--- config.mk ---
export PLATFORM = ihp-sg13g2
export DESIGN_NAME = divider_iterative
export DESIGN_NICKNAME = d
export VERILOG_FILES = /design/src/rtl/divider_iterative.sv
export SDC_FILE = /design/constraint.sdc
export NUM_CORES = 1
export LEC_CHECK = 0
export BUFFER_PORTS_ARGS = -buffer_cell sg13g2_buf_2
export CAP_MARGIN = 5
export CORE_ASPECT_RATIO = 1.1
export CORE_MARGIN = 25
export CORE_UTILIZATION = 50
export CTS_BUF_LIST = sg13g2_buf_8
export CTS_CLUSTER_DIAMETER = 40
export DETAILED_ROUTE_END_ITERATION = 12
export PLACE_DENSITY = 0.7
export SETUP_SLACK_MARGIN = 0.05
export SLEW_MARGIN = 20
export SYNTH_ARGS = -nofsm -noshare
export SYNTH_HDL_FRONTEND = slang
export SYNTH_SLANG_ARGS = --single-unit
--- constraint.sdc ---
create_clock -name clk -period 3.6 [get_ports clk]
set_input_delay 0.36 -clock clk [delete_from_list [all_inputs] [get_ports clk]]
set_output_delay 0.36 -clock clk [all_outputs]
set_load 0.05 [all_outputs]
--- src/rtl/divider_iterative.sv ---
// Iterative unsigned divider: restoring shift-subtract, one quotient bit per clock.
//
// Ports:
//   clk, rst_n          rising-edge clock, asynchronous active-low reset
//   in_valid/in_ready   operand handshake; dividend/divisor sampled on accept
//   out_valid/out_ready result handshake; result held until taken
//   quotient, remainder unsigned result (quotient is all ones for a zero divisor)
//   div_by_zero         result came from a zero divisor
module divider_iterative #(
    parameter int unsigned WIDTH = 32
) (
    input  logic             clk,
    input  logic             rst_n,
    input  logic             in_valid,
    output logic             in_ready,
    input  logic [WIDTH-1:0] dividend,
    input  logic [WIDTH-1:0] divisor,
    output logic             out_valid,
    input  logic             out_ready,
    output logic [WIDTH-1:0] quotient,
    output logic [WIDTH-1:0] remainder,
    output logic             div_by_zero
);

    localparam int unsigned     CntW    = $clog2(WIDTH);
    localparam logic [CntW-1:0] CntLast = CntW'(WIDTH - 1);

    typedef enum logic [1:0] {
        StIdle,
        StBusy,
        StDone
    } state_e;

    state_e             state_q, state_d;
    logic [CntW-1:0]    cnt_q, cnt_d;
    logic [WIDTH-1:0]   quo_q, quo_d;
    logic [WIDTH-1:0]   rem_q, rem_d;
    logic [WIDTH-1:0]   dvs_q, dvs_d;
    logic               dbz_q, dbz_d;

    logic [WIDTH:0]     shifted;
    logic [WIDTH:0]     trial;

    // The partial remainder is always below the divisor, so the shifted value is below
    // 2*divisor. A WIDTH+1-bit difference is then exact when non-negative, and its MSB
    // is set exactly when the subtraction borrowed.
    assign shifted = {rem_q, quo_q[WIDTH-1]};
    assign trial   = shifted - {1'b0, dvs_q};

    always_comb begin
        state_d = state_q;
        cnt_d   = cnt_q;
        quo_d   = quo_q;
        rem_d   = rem_q;
        dvs_d   = dvs_q;
        dbz_d   = dbz_q;

        unique case (state_q)
            StIdle: begin
                if (in_valid) begin
                    dvs_d = divisor;
                    if (divisor == '0) begin
                        quo_d   = '1;
                        rem_d   = dividend;
                        dbz_d   = 1'b1;
                        state_d = StDone;
                    end else begin
                        // Dividend sits in the quotient register and shifts out MSB-first.
                        quo_d   = dividend;
                        rem_d   = '0;
                        dbz_d   = 1'b0;
                        cnt_d   = CntLast;
                        state_d = StBusy;
                    end
                end
            end
            StBusy: begin
                if (!trial[WIDTH]) begin
                    rem_d = trial[WIDTH-1:0];
                    quo_d = {quo_q[WIDTH-2:0], 1'b1};
                end else begin
                    rem_d = shifted[WIDTH-1:0];
                    quo_d = {quo_q[WIDTH-2:0], 1'b0};
                end
                if (cnt_q == '0) begin
                    state_d = StDone;
                end else begin
                    cnt_d = cnt_q - CntW'(1);
                end
            end
            StDone: begin
                if (out_ready) begin
                    state_d = StIdle;
                end
            end
            default: begin
                state_d = StIdle;
            end
        endcase
    end

    always_ff @(posedge clk or negedge rst_n) begin
        if (!rst_n) begin
            state_q <= StIdle;
            cnt_q   <= '0;
            quo_q   <= '0;
            rem_q   <= '0;
            dvs_q   <= '0;
            dbz_q   <= 1'b0;
        end else begin
            state_q <= state_d;
            cnt_q   <= cnt_d;
            quo_q   <= quo_d;
            rem_q   <= rem_d;
            dvs_q   <= dvs_d;
            dbz_q   <= dbz_d;
        end
    end

    assign in_ready    = (state_q == StIdle);
    assign out_valid   = (state_q == StDone);
    assign quotient    = quo_q;
    assign remainder   = rem_q;
    assign div_by_zero = dbz_q;

endmodule

### Word level (Yosys, flattened, before mapping)

Index checks and enable logic that the tools add are counted.

* $add $sub $neg: 2
* $mul: 0
* divide/modulo/power cells: 0
* order comparisons: 0
* equal/unequal tests: 7
* shifts and indexed selects: 0
* muxes and demuxes: 18
* bitwise gates (word level): 0
* reduce and logical (&&, ||, !) cells: 8

Operators with widths (count)
* two-way mux 32 bit: 5
* one-hot mux 32 bit (2 select lines): 2
* subtractor 33 x 32 -> 33 bit: 1
* logical NOT 32 bit: 1
* two-way mux 5 bit: 3
* one-hot mux 5 bit (2 select lines): 1
* two-way mux 2 bit: 4
* inequality test 2 bit (second input constant): 4
* one-hot mux 2 bit (3 select lines): 1
* logical NOT 5 bit: 1
* subtractor 5 x 1 -> 5 bit (second input constant): 1
* AND reduction 2 bit: 2
* AND reduction 4 bit: 1
* AND reduction 3 bit: 1
* equality test 2 x 1 -> 1 bit (second input constant): 1
* equality test 2 bit (second input constant): 1
* logical NOT 2 bit: 1
* two-way mux 1 bit: 2
* inequality test 2 x 1 -> 1 bit (second input constant): 1
* nonzero test 2 bit: 1

* bits in registers: 104
* bits in latches: 0
* RAM bits: 0
* memory bits (read-only): 0
* input bits: 68
* memories kept: 0

### Depth between registers and ports, before layout

* depth in word-level cells: 4
* mapped depth: 16

### Least setup slack after synthesis

Ideal clock, no wire load.

* path kind: register to register
* start point: register rem_q[13], in the netlist remainder[13]
* end point: register rem_q[16], in the netlist remainder[16]
* setup time: 0.118 ns
* data arrival time: 2.120 ns
* data required time: 3.482 ns
* slack: 1.362 ns
* cell stages (with the launch flop): 16
* buffers on the path: 4
* clock period less this slack: 2.238 ns
* path through: dfrbpq_1 > buf_4 > nand2b_1 > and4_1 > nand3_1 > or3_2 > or3_1 > buf_4 > a221oi_1 > nor3_2 > o21ai_1 > xnor2_1 > buf_8 > buf_8 > mux2_1 > nand3_1

* longest elaborated chain between the ends: 3

Ends and longest elaborated chain
* start: declaration: RTL line 37 `logic [WIDTH-1:0] rem_q, rem_d;`
* start signal: assignment: RTL line 114 `rem_q <= rem_d;`
* subtractor 33 x 32 -> 33 bit: RTL line 48 `assign trial = shifted - {1'b0, dvs_q};`
* two-way mux 32 bit: RTL line 78 `if (!trial[WIDTH]) begin`
* one-hot mux 32 bit (2 select lines): RTL line 58 `unique case (state_q)`

Every way passes these cells.
A chain may end at the register's enable or synchronous reset.

### Worst setup path in the final report

* start point: register rem_q[13], in the netlist remainder[13]
* end point: register rem_q[8], in the netlist remainder[8]

The elaborated chain is that of the path after synthesis.

==> flow_metrics.py <==
metrics = {
    "worst_setup_path": {
        "crit_chain": "buf_1, nand2b_1, and4_1, nand3_1, or3_2, or3_1, a221oi_1, nor3_2, o21ai_1, xnor2_1, buf_1, buf_1, or4_1, nand4_1",
        "slowest_delay_ns": 0.31,
        "critPathArrivalTime_ns": 2.87,
        "path_max_fanout": 8,
        "cp_slowest_cell": "xnor2_1",
        "critPathRequiredTime_ns": 3.71,
        "cp-start-kind": "flip-flop",
        "cp_common_cell": "buf_1",
        "end_kind": "flip-flop",
        "crit_family": "simple AND/OR/NAND/NOR gates",
        "crit_type": "reg2reg",
        "critPathBufInv": 3,
    },
    "final_layout": {
        "fin_area_um2": 14680,
        "area_growth_pct": 8.689,
        "diodes": 0,
        "fin_nets": 1121,
        "layout-drive-gt1-share": 0.1586,
        "final_cells": 1059,
    },
    "drt": {
        "drtPass1Iterations": 4,
        "first_iter_violations": 364,
        "wl_per_cell_um": 29.04,
        "ant_nets": 0,
        "routed_wl_mm": 30.76,
        "drt-vias-per-instance": 6.546,
        "wl_metal2_mm": 14.73,
        "drc": 0,
        "vias": 6932,
        "dr_wl_metal3_mm": 15.23,
        "metal4_length_um": 791,
    },
    "grt": {
        "grt_pass1_vias": 7186,
        "grt_pass1_wl_mm": 47.29,
        "antenna_found_initial": 0,
        "track_usage": 0.09038,
        "grt_max_degree": 17,
        "gr-total-overflow": 0,
    },
    "die": {
        "io-pin-count": 135,
        "nWellTaps": 0,
        "start_util": 0.5091,
        "die_h_um": 222.4,
        "placementRows": 45,
        "coreArea_um2": 26540,
        "die_area_um2": 45980,
        "die_x_um": 206.7,
    },
    "sta": {
        "fin_skew_ns": 0.003768,
        "setup_tns_ns": 0,
        "drv_fanout": 1,
        "layout_setup_ws_ns": 0.8407,
        "finalHoldViolations": 0,
        "setup_viol": 0,
        "finalCriticalPeriod_ns": 2.759,
        "max_slew_margin": 0.8327,
        "timing.final.crit_share": 0.7665,
        "maxSlewViolCount": 0,
        "tightest_slew_ns": 0.4194,
        "grt_setup_unrepaired": "no",
        "fmax_mhz": 362.4,
    },
    "synthesis": {
        "synth.distinct_cells": 38,
        "synth_nets": 969,
        "yosysWarnings": 1,
        "syn-instance-count": 901,
        "syn_avg_cell_area_um2": 14.99,
        "yosys_most_used_dff": "dfrbpq_1",
        "ys_seq_area_frac": 0.3771,
        "netlist_area_um2": 13510,
        "ys_ff_latch": 104,
        "synth_comb_area_leader": "simple AND/OR/NAND/NOR gates",
        "synth-simple-area-share": 0.3049,
        "synth_xor_area_frac": 0.03331,
        "muxShareOfSynthArea": 0.05252,
        "synth_compound_area_frac": 0.1326,
    },
    "cts": {
        "postCtsSetupRepairBufs": 0,
        "worst_setup_hold_path_clk_slew_ns": 0.04,
        "h-tree-depth": 4,
        "clock_sinks": 104,
        "cts_resized": 0,
        "numCtsBuffers": 17,
        "clk_latency_ns": 0.24,
        "root_buffer": "buf_8",
        "cts_hold_buf": 0,
        "max-clock-path-buffers": 2,
        "cts_tree": "built",
    },
    "min_path": {
        "hold_class": "reg2reg",
    },
    "place": {
        "dpl.hpwl_mm": 25.21,
        "io_buffers": 134,
        "gp_congestion": 0.5377,
        "dpl_worst_slack_ns": 0.8764,
        "dpl-instance-area_um2": 14240,
        "placed_cells": 1034,
    },
    "status": {
        "outcome": "complete, but fails checks",
        "failed_checks": "max-fanout violations",
    },
    "flow_run": {
        "cap_violations": 0,
    },
}
-- sequential cells by signal, summed over array words and instances (netlist names) --
name and flops:
dvs_q 32, quotient 32, remainder 32, cnt_q 5
state_q 2, div_by_zero 1
-- synthesized netlist by cell type, types with 4 or more instances --
cell type / n / share of area
or2_1: 4 / 0.0027
nor3_1: 77 / 0.052
nand4_1: 40 / 0.032
xor2_1: 10 / 0.011
dfrbpq_1: 104 / 0.38
inv_1: 31 / 0.012
xnor2_1: 21 / 0.023
nand3_1: 58 / 0.039
o21ai_1: 49 / 0.033
nor2b_1: 26 / 0.017
or3_1: 4 / 0.0038
nor2_1: 77 / 0.041
nand2_1: 41 / 0.022
buf_4: 10 / 0.011
nand2b_1: 33 / 0.022
a221oi_1: 22 / 0.024
and3_1: 4 / 0.0038
buf_8: 22 / 0.038
and2_1: 18 / 0.012
a21o_1: 41 / 0.039
buf_2: 9 / 0.0060
nor4_1: 13 / 0.010
buf_1: 51 / 0.027
a22oi_1: 25 / 0.020
a21oi_1: 26 / 0.017
nor2b_2: 4 / 0.0038
or4_1: 24 / 0.026
mux2_1: 38 / 0.051
-- layer usage --
| metal | part of all wire | GRT usage |
|---|---|---|
| Metal2 | 0.48 | 0.2059 |
| Metal3 | 0.50 | 0.1591 |
| Metal4 | 0.026 | 0.001068 |
| Metal5 | 0.00013 | 0 |
-- cells in the final DEF, fill, tap and decap left out, types with 10 or more instances in the layout --
cell type and count:
buf_2 134, dfrbpq_1 104, buf_1 91, nor2_1 77
nor3_1 77, nand3_1 58, o21ai_1 49, nand2_1 41
a21o_1 41, nand4_1 40, inv_1 39, mux2_1 38
nand2b_1 33, nor2b_1 26, a21oi_1 26, a22oi_1 25
or4_1 24, a221oi_1 22, xnor2_1 21, and2_1 18
buf_8 17, nor4_1 13, xor2_1 10
-- stage by stage --
stage | hold WS (ns) | utilization
final | 0.2926 | 0.5534
after global routing | 0.2933 | 0.5534
after CTS | 0.2954 | 0.5534
after detailed placement | 0.2857 | 0.5366
after global placement | 0.2764 | 0.5366
after floorplan | 0.2599 | -
-- path summary, 6_finish.rpt --
check / start / end / slack, ns / cells past startpoint
worst min register to register: cnt_q[2] / cnt_q[2] / 0.29 / 1
worst max-delay path: remainder[13] / remainder[8] / 0.84 / 14
worst min-delay path: cnt_q[2] / cnt_q[2] / 0.29 / 1
worst max register to register: remainder[13] / remainder[8] / 0.84 / 14
min in group asynchronous: rst_n / dvs_q[30] / 0.34 / 1
max in group asynchronous: rst_n / quotient[5] / 2.24 / 5
-- layout make-up --
cell class                      count  area (um^2)
Clock buffer                       17        401.0
Clock inverter                      8        43.55
Fill cell                        1558        11850
Inverter                           33        183.3
Multi-Input combinational cell    671         7071
Sequential cell                   104         5095
Timing Repair Buffer              226         1891
-- logic make-up (layout without fill, tap and decap cells) --
kind of cell | count (synthesis) | after routing
and+or+nand+nor | 438 | 438
AOI/OAI and AO/OA | 163 | 163
muxes | 39 | 39
xor gates and xnor gates | 31 | 31
buffers and inverters | 126 | 284
DFF | 104 | 104
Power is left out: the tool's default activity adds up to more than one toggle a clock period on the data nets, which glitch-free logic cannot reach.
